<file path="src/rtl/wishbone_burst_master.sv">
// Wishbone B4 classic master issuing incrementing bursts of 1..MAX_BURST beats, one command at a time,
// with bounded retry/backoff on rty and a stb timeout; one status pulse per command.
module wishbone_burst_master #(
    parameter int  ADDR_WIDTH     = 32,
    parameter int  DATA_WIDTH     = 32,
    parameter int  SEL_WIDTH      = DATA_WIDTH / 8,
    parameter int  MAX_BURST      = 16,
    parameter int  MAX_RETRY      = 8,
    parameter int  BACKOFF_CYCLES = 4,
    parameter int  TIMEOUT_CYCLES = 256,
    localparam int LEN_W          = $clog2(MAX_BURST)
) (
    input  logic                  clk,
    input  logic                  rst,
    input  logic                  cmd_valid,
    output logic                  cmd_ready,
    input  logic                  cmd_we,
    input  logic [ADDR_WIDTH-1:0] cmd_addr,
    input  logic [LEN_W-1:0]      cmd_len,
    input  logic [SEL_WIDTH-1:0]  cmd_sel,
    input  logic [DATA_WIDTH-1:0] wr_data,
    input  logic                  wr_valid,
    output logic                  wr_ready,
    output logic [DATA_WIDTH-1:0] rd_data,
    output logic                  rd_valid,
    output logic                  rd_last,
    output logic                  rsp_valid,
    output logic [1:0]            rsp_status,
    output logic [ADDR_WIDTH-1:0] wb_adr_o,
    output logic [DATA_WIDTH-1:0] wb_dat_o,
    output logic [SEL_WIDTH-1:0]  wb_sel_o,
    output logic                  wb_we_o,
    output logic                  wb_cyc_o,
    output logic                  wb_stb_o,
    output logic [2:0]            wb_cti_o,
    output logic [1:0]            wb_bte_o,
    input  logic [DATA_WIDTH-1:0] wb_dat_i,
    input  logic                  wb_ack_i,
    input  logic                  wb_err_i,
    input  logic                  wb_rty_i
);

    typedef enum logic [1:0] {S_IDLE, S_BURST, S_BACKOFF, S_RESP} state_t;

    localparam logic [1:0] ST_OK  = 2'b00;
    localparam logic [1:0] ST_ERR = 2'b01;
    localparam logic [1:0] ST_RTY = 2'b10;
    localparam logic [1:0] ST_TMO = 2'b11;

    localparam logic [2:0] CTI_SINGLE = 3'b000;
    localparam logic [2:0] CTI_INCR   = 3'b010;
    localparam logic [2:0] CTI_END    = 3'b111;

    localparam int TMO_W = (TIMEOUT_CYCLES > 1) ? $clog2(TIMEOUT_CYCLES + 1) : 1;
    localparam int BO_W  = (BACKOFF_CYCLES > 1) ? $clog2(BACKOFF_CYCLES) : 1;
    localparam logic [TMO_W-1:0]      TMO_LAST = TMO_W'((TIMEOUT_CYCLES > 0) ? TIMEOUT_CYCLES - 1 : 0);
    localparam logic [BO_W-1:0]       BO_LAST  = BO_W'(BACKOFF_CYCLES - 1);
    localparam logic [7:0]            RTY_LAST = 8'(MAX_RETRY - 1);
    localparam logic [ADDR_WIDTH-1:0] ADR_STEP = ADDR_WIDTH'(SEL_WIDTH);

    state_t           state;
    logic [LEN_W-1:0] len;
    logic [LEN_W-1:0] beat;
    logic [7:0]       retry_cnt;
    logic [TMO_W-1:0] tmo_cnt;
    logic [BO_W-1:0]  bo_cnt;
    logic             last_beat;
    logic             tmo_hit;
    logic             done;
    logic [1:0]       done_status;

    function automatic logic [2:0] cti_for(input logic [LEN_W-1:0] b, input logic [LEN_W-1:0] l);
        if (l == '0) return CTI_SINGLE;
        return (b == l) ? CTI_END : CTI_INCR;
    endfunction

    assign wb_bte_o  = 2'b00;
    assign last_beat = (beat == len);
    assign tmo_hit   = (TIMEOUT_CYCLES != 0) && (tmo_cnt == TMO_LAST);

    // Command termination this cycle; ack beats err beats rty, timeout only when the bus is silent.
    always_comb begin
        // NOTE: every always_comb output gets a default first so no path leaves it unassigned (no latch).
        done        = 1'b0;
        done_status = ST_OK;
        if (state == S_BURST && wb_stb_o) begin
            if (wb_ack_i) begin
                done = last_beat;
            end else if (wb_err_i) begin
                done        = 1'b1;
                done_status = ST_ERR;
            end else if (wb_rty_i) begin
                done        = (retry_cnt == RTY_LAST);
                done_status = ST_RTY;
            end else if (tmo_hit) begin
                done        = 1'b1;
                done_status = ST_TMO;
            end
        end
    end

    // NOTE: sequential state uses non-blocking assignments only, so every register sees pre-edge values.
    always_ff @(posedge clk) begin
        rd_valid  <= 1'b0;
        rd_last   <= 1'b0;
        rsp_valid <= 1'b0;
        if (rst) begin
            state      <= S_IDLE;
            cmd_ready  <= 1'b0;
            wr_ready   <= 1'b0;
            rd_data    <= '0;
            rsp_status <= ST_OK;
            wb_adr_o   <= '0;
            wb_dat_o   <= '0;
            wb_sel_o   <= '0;
            wb_we_o    <= 1'b0;
            wb_cyc_o   <= 1'b0;
            wb_stb_o   <= 1'b0;
            wb_cti_o   <= CTI_SINGLE;
            len        <= '0;
            beat       <= '0;
            retry_cnt  <= '0;
            tmo_cnt    <= '0;
            bo_cnt     <= '0;
        end else begin
            unique case (state)
                S_IDLE: begin
                    cmd_ready <= 1'b1;
                    if (cmd_valid && cmd_ready) begin
                        state     <= S_BURST;
                        cmd_ready <= 1'b0;
                        len       <= cmd_len;
                        beat      <= '0;
                        retry_cnt <= '0;
                        tmo_cnt   <= '0;
                        wb_adr_o  <= cmd_addr;
                        wb_sel_o  <= cmd_sel;
                        wb_we_o   <= cmd_we;
                        wb_cyc_o  <= 1'b1;
                        wb_stb_o  <= !cmd_we;
                        wr_ready  <= cmd_we;
                        wb_cti_o  <= cti_for('0, cmd_len);
                    end
                end
                S_BURST: begin
                    if (wb_stb_o && wb_ack_i && !wb_we_o) begin
                        rd_valid <= 1'b1;
                        rd_data  <= wb_dat_i;
                        rd_last  <= last_beat;
                    end
                    if (done) begin
                        state      <= S_RESP;
                        rsp_valid  <= 1'b1;
                        rsp_status <= done_status;
                        wb_cyc_o   <= 1'b0;
                        wb_stb_o   <= 1'b0;
                        wb_cti_o   <= CTI_SINGLE;
                        wr_ready   <= 1'b0;
                    end else if (wb_stb_o && wb_ack_i) begin
                        tmo_cnt  <= '0;
                        beat     <= beat + 1'b1;
                        wb_adr_o <= wb_adr_o + ADR_STEP;
                        wb_cti_o <= cti_for(beat + 1'b1, len);
                        // Writes pause stb until the next beat's data is in the register.
                        wb_stb_o <= !wb_we_o;
                        wr_ready <= wb_we_o;
                    end else if (wb_stb_o && wb_rty_i) begin
                        tmo_cnt   <= '0;
                        retry_cnt <= retry_cnt + 8'd1;
                        bo_cnt    <= '0;
                        state     <= S_BACKOFF;
                        wb_cyc_o  <= 1'b0;
                        wb_stb_o  <= 1'b0;
                    end else if (wb_stb_o) begin
                        tmo_cnt <= tmo_cnt + 1'b1;
                    end else if (wr_valid && wr_ready) begin
                        wb_dat_o <= wr_data;
                        wr_ready <= 1'b0;
                        wb_stb_o <= 1'b1;
                    end
                end
                S_BACKOFF: begin
                    // Re-issue the same beat; a write beat is still held in wb_dat_o.
                    if (bo_cnt == BO_LAST) begin
                        state    <= S_BURST;
                        wb_cyc_o <= 1'b1;
                        wb_stb_o <= 1'b1;
                    end else begin
                        bo_cnt <= bo_cnt + 1'b1;
                    end
                end
                S_RESP: begin
                    state     <= S_IDLE;
                    cmd_ready <= 1'b1;
                end
            endcase
        end
    end

endmodule

</file>
<file path="config.mk">
export PLATFORM = ihp-sg13g2
export DESIGN_NAME = wishbone_burst_master
export DESIGN_NICKNAME = d
export VERILOG_FILES = /design/src/rtl/wishbone_burst_master.sv
export SDC_FILE = /design/constraint.sdc
export NUM_CORES = 1
export LEC_CHECK = 0
export ABC_AREA = 1
export BUFFER_PORTS_ARGS = -buffer_cell sg13g2_buf_2
export CAP_MARGIN = 20
export CELL_PAD_IN_SITES_DETAIL_PLACEMENT = 1
export CELL_PAD_IN_SITES_GLOBAL_PLACEMENT = 2
export CORE_ASPECT_RATIO = 1.2
export CORE_MARGIN = 20
export CORE_UTILIZATION = 33
export CTS_CLUSTER_SIZE = 6
export DETAILED_ROUTE_END_ITERATION = 10
export GPL_TIMING_DRIVEN = 0
export PLACE_DENSITY = 0.82
export SLEW_MARGIN = 15
export SYNTH_ARGS = -nofsm -noshare
export SYNTH_HDL_FRONTEND = slang
export SYNTH_SLANG_ARGS = --single-unit
</file>
<file path="constraint.sdc">
create_clock -name clk -period 2.6 [get_ports clk]
set_input_delay 0.65 -clock clk [delete_from_list [all_inputs] [get_ports clk]]
set_output_delay 0.65 -clock clk [all_outputs]
set_load 0.05 [all_outputs]
</file>
* Word-level counts from Yosys, hierarchy flattened
Index checks and enable logic that the tools add are counted.
W data, S select, Z words.
** Word-level totals
- Input bits :: 112
- Word-level logic and storage cells :: 166
- Register bits :: 142
- Output and inout bits :: 115
** Operators by class
- Bitwise gates (word level) :: 6
- Equal/unequal tests :: 22
- Multiplexer cells :: 83
- $add $sub $neg :: 5
- Reductions and logical operators :: 30
** Operators by type and width (count)
- $mux W32 :: 3
- $pmux W32 S2 :: 1
- $mux W9 :: 5
- $mux W1 :: 34
- $add A32 B3 Y32 const B :: 1
- $mux W8 :: 4
- $mux W2 :: 14
- $mux W3 :: 9
- $reduce_and A5 Y1 :: 4
- $pmux W9 S2 :: 1
- $pmux W8 S2 :: 1
- $mux W4 :: 3
- $reduce_and A4 Y1 :: 3
- $ne A2 B2 Y1 const B :: 5
- $add A9 B1 Y9 const B :: 1
- $eq A9 B8 Y1 const B :: 1
- $add A8 B1 Y8 const B :: 1
- $eq A4 B4 Y1 :: 2
- $eq A8 B3 Y1 const B :: 1
- $logic_not A4 Y1 :: 2
- $ne A4 B2 Y1 const B :: 2
- $pmux W2 S4 :: 1
- $pmux W4 S2 :: 1
- $eq A2 B2 Y1 const B :: 3
- 23 further kinds :: 43

* Longest topological paths before layout
- Depth after elaboration :: 13
- Mapped depth :: 20
- Depth with buffers taken out :: 19

* Least setup slack after synthesis
Ideal clock, no wire load.
- Path type :: register -> register
- Start point :: register wb_adr_o[2]
- End point :: register wb_adr_o[29]
- Period minus slack after synthesis :: 2.371 ns
- Buffers on the path :: 0
- Library setup time :: 0.123 ns
- Cell stages (with the launch flop) :: 15
- Slack :: 0.229 ns
- Required time :: 2.477 ns
- Arrival time :: 2.248 ns
- Cells stage by stage :: dfrbpq_1 > nand2_2 > nor3_2 > nand4_1 > nor3_2 > nand4_1 > nor3_2 > nand4_1 > nor3_2 > nand4_1 > nor3_2 > nand2_2 > o21ai_1 > nand3_1 > a21oi_2
** On the way
- Cells in the longest elaborated chain, start to end :: 4
** Ends and longest elaborated chain
- from (decl) :: RTL line 29 : output logic [ADDR_WIDTH-1:0] wb_adr_o,
- from (signal assigned) :: RTL line 136 : wb_adr_o <= cmd_addr;
- from (signal assigned) :: RTL line 162 : wb_adr_o <= wb_adr_o + ADR_STEP;
- $add A32 B3 Y32 :: RTL line 162
- $mux W32 :: RTL line 159 : end else if (wb_stb_o && wb_ack_i) begin
- $mux W32 :: RTL line 151 : if (done) begin
- $pmux W32 S2 :: RTL line 126 : unique case (state)
No other way between the ends. The select of a mux whose other input is x is not followed.
A chain may end at the register's enable or synchronous reset.

* Final worst setup path
- Start point :: register wb_adr_o[3]
- End point :: register wb_adr_o[30]
The elaborated chain is that of the path after synthesis.

==> results_dict.tcl <==
set metrics [dict create \
    cts_sinks 141 \
    slew_violations 0 \
    clkLatencyLatePin_ns 0.37 \
    crit_fanout 8 \
    dpl.cell_count 1217 \
    floorplan.initialDensity 0.338 \
    place_congestion 0.547 \
    p_leak_nw 1180 \
    io_pins 227 \
    cts_tree "done" \
    portBuffers 222 \
    p_clk_frac 0.297 \
    seq_area_frac_synth 0.555 \
    path_clk_slew_ns 0.03 \
    cp_cell_sequence "nand2_2, nor3_2, nand4_1, nor3_2, nand4_1, buf_2, nor3_2, nand4_1, buf_2, nor3_2, nand4_1, buf_2, nor3_2, buf_8, nand2_2, nor2_1, nand3b_1, nand2b_2, a21oi_2" \
    hold_buffers 0 \
    cts-root-buf "buf_8" \
    worstSetupStartpointType "flop" \
    rows 55 \
    design_area_um2 17500 \
    die_w_um 217 \
    tightest_slew_ns 0.281 \
    cp-end-kind "flop" \
    drtIter0Drc 267 \
    comb_power_share 0.280 \
    fillerInstances 2623 \
    grtUsageTotal 0.0871 \
    syn-cell-area_um2 12400 \
    stdcell_count 1292 \
    p_per_area_nw_per_um2 510 \
    wl_per_cell_um 28.1 \
    ctsLongestPathBuffers 3 \
    p_int_mw 6.11 \
    relSlewSlack 0.888 \
    gr-total-overflow 0 \
    vias 6802 \
    cpMaxStageDelayCell "dfrbpq_1" \
    ys_types 30 \
    hold_viol_final 0 \
    die_h_um 253 \
    grt_max_degree 17 \
    grt_pass1_wl_um 54400 \
    finalCritPeriodShare 0.933 \
    cts_buffers 49 \
    power.switching_mw 2.82 \
    synth_seq_cells 141 \
    antenna_cells 0 \
    path_buf_inv 4 \
    drt_pass1_iterations 4 \
    design.core.area_um2 36800 \
    cp_common_cell "nor3_2" \
    seqPwrFrac 0.423 \
    multi_input_area_um2 4470 \
    tap_cells 0 \
    drc_errors 0 \
    area_growth_pct 40.8 \
    hpwl_um 29200 \
    cp_top_family "simple AND/OR/NAND/NOR gates" \
    swShare 0.316 \
    grt_pass1_vias 7382 \
    finalSetupViolations 0 \
    cts_max_level 5 \
    antenna_found_initial 0 \
    layout-drive-gt1-share 0.231 \
    drt-total-wl_um 36300 \
    layout.nets 1393 \
    crit_type "flop to flop" \
    syn_avg_cell_area_um2 15.3 \
    ys.warnings.count 1 \
    cp.required_ns 2.84 \
    failed_checks "max-fanout violations" \
    register_area_um2 6910 \
    place_area_um2 15800 \
    clock_skew_ns 0.00844 \
    synth-main-ff-cell "dfrbpq_1" \
    drv_cap 0 \
    max_clock_freq_mhz 412 \
    slowest_delay_ns 0.23 \
    hp-class "flop to flop" \
    status "finished, violations left" \
    drtAntennaViolNets 0 \
    peakVddDrop_uv 5410 \
    netlist_instances 811 \
    fanout_violations 1 \
    crit_arrival_ns 2.67 \
    min_period_ns 2.42 \
    via_per_inst 5.26 \
    dieArea_um2 54900 \
]
-- cells in the mapped netlist, drive strengths merged, types with 2 or more instances --
| master | number | area (um2) |
|---|---|---|
| a21o | 7 | 88.9 |
| a21oi | 152 | 1390 |
| a221oi | 5 | 72.6 |
| a22oi | 4 | 43.4 |
| and2 | 2 | 18.1 |
| buf | 48 | 350 |
| dfrbpq | 141 | 6910 |
| inv | 133 | 724 |
| nand2 | 52 | 388 |
| nand2b | 9 | 87.1 |
| nand3 | 10 | 90.7 |
| nand3b | 3 | 38.1 |
| nand4 | 7 | 76.2 |
| nor2 | 52 | 377 |
| nor2b | 12 | 109 |
| nor3 | 39 | 390 |
| nor4 | 3 | 32.7 |
| o21ai | 117 | 1060 |
| xnor2 | 8 | 116 |
| xor2 | 2 | 29.0 |
-- cell families after synthesis --
kind of cell	Yosys count	share of synthesized area
other	2	0.00117
AOI/OAI and AO/OA	285	0.213
DFF	141	0.555
xor gates and xnor gates	10	0.0117
buffers and inverters	181	0.0863
and+or+nand+nor	192	0.133
-- repair_timing --
| item | CTS | global route |
|---|---|---|
| setup buffers | 1 | 12 |
| pin swaps | 1 | 6 |
| resized for setup | 6 | 6 |
| setup endpoints to repair | 31 | 22 |
-- worst paths after layout --
path	cells after the start	end	start	slack [ns]
setup reg to reg	19	wb_adr_o[30]	wb_adr_o[3]	0.18
hold reg to reg	2	tmo_cnt[8]	tmo_cnt[8]	0.28
setup / recovery	19	wb_adr_o[30]	wb_adr_o[3]	0.18
hold / removal	2	tmo_cnt[8]	tmo_cnt[8]	0.28
-- layer usage --
layer   GRT usage  up-vias  routed length, um
Metal5          0        -                  0
Metal4          0        0                594
Metal3      0.134       65              15600
Metal2      0.224     3123              20100
Metal1          -     3614                  -
-- stage by stage --
step / setup slack, ns / TNS [ns] / hold WS (ns) / power, mW / util
6_report: 0.175 / 0 / 0.277 / 8.93 / 0.476
5_1_grt: -0.0427 / -0.120 / 0.295 / 9.36 / 0.476
4_1_cts: 0.00527 / 0 / 0.283 / 8.99 / 0.473
3_5_place_dp: -0.217 / -4.41 / 0.275 / 6.30 / 0.429
3_3_place_gp: -0.0666 / -0.283 / 0.265 / 6.18 / 0.420
2_1_floorplan: 0.229 / 0 / 0.255 / 5.34 / -
-- cell type report --
class / count / area share
Sequential cell: 141 / 0.394
Clock buffer: 49 / 0.0858
Multi-Input combinational cell: 487 / 0.255
Inverter: 133 / 0.0414
Timing Repair Buffer: 278 / 0.140
Buffer: 48 / 0.0201
Tie cell: 143 / 0.0592
Clock inverter: 13 / 0.00404
-- state kept, by name (all words and copies together), names as in the netlist --
| signal | cells |
|---|---|
| beat | 4 |
| bo_cnt | 2 |
| cmd_ready | 1 |
| len | 4 |
| rd_data | 32 |
| rd_last | 1 |
| rd_valid | 1 |
| retry_cnt | 8 |
| rsp_status | 2 |
| rsp_valid | 1 |
| state | 2 |
| tmo_cnt | 9 |
| wb_adr_o | 32 |
| wb_cti_o | 2 |
| wb_cyc_o | 1 |
| wb_dat_o | 32 |
| wb_sel_o | 4 |
| wb_stb_o | 1 |
| wb_we_o | 1 |
| wr_ready | 1 |
-- worst min-delay path, stage by stage, from the launching register on --
cell	delay [ns]
dfrbpq_1	0.17
inv_1	0.03
nor3_1	0.04
-- placed cells by master, fill, tap and decap left out --
cell      instances
a21o_1            7
a21oi_1         150
a21oi_2           2
a221oi_1          5
a22oi_1           4
and2_1            2
and3_1            1
and4_1            1
buf_1            94
buf_16           16
buf_2           230
buf_4             1
buf_8            34
dfrbpq_1        140
dfrbpq_2          1
inv_1           145
inv_2             1
nand2_1          47
nand2_2           5
nand2b_1          8
nand2b_2          1
nand3_1          10
nand3b_1          3
nand4_1           7
nor2_1           52
nor2b_1          11
nor2b_2           1
nor3_1           33
nor3_2            6
nor4_1            3
o21ai_1         117
or4_1             1
tiehi           141
tielo             2
xnor2_1           8
xor2_1            2
-- power groups by stage --
| stage | Sequential, mW | Clock (mW) | Combinational [mW] |
|---|---|---|---|
| detailed placement | 3.80 | 0 | 2.50 |
| CTS | 3.78 | 2.69 | 2.52 |
| floorplan | 4.33 | 0 | 1.01 |
| global placement | 3.80 | 0 | 2.38 |
| finish | 3.78 | 2.65 | 2.50 |
| global route | 3.82 | 2.79 | 2.75 |
Note: power is estimated with default switching activity, not from simulation.
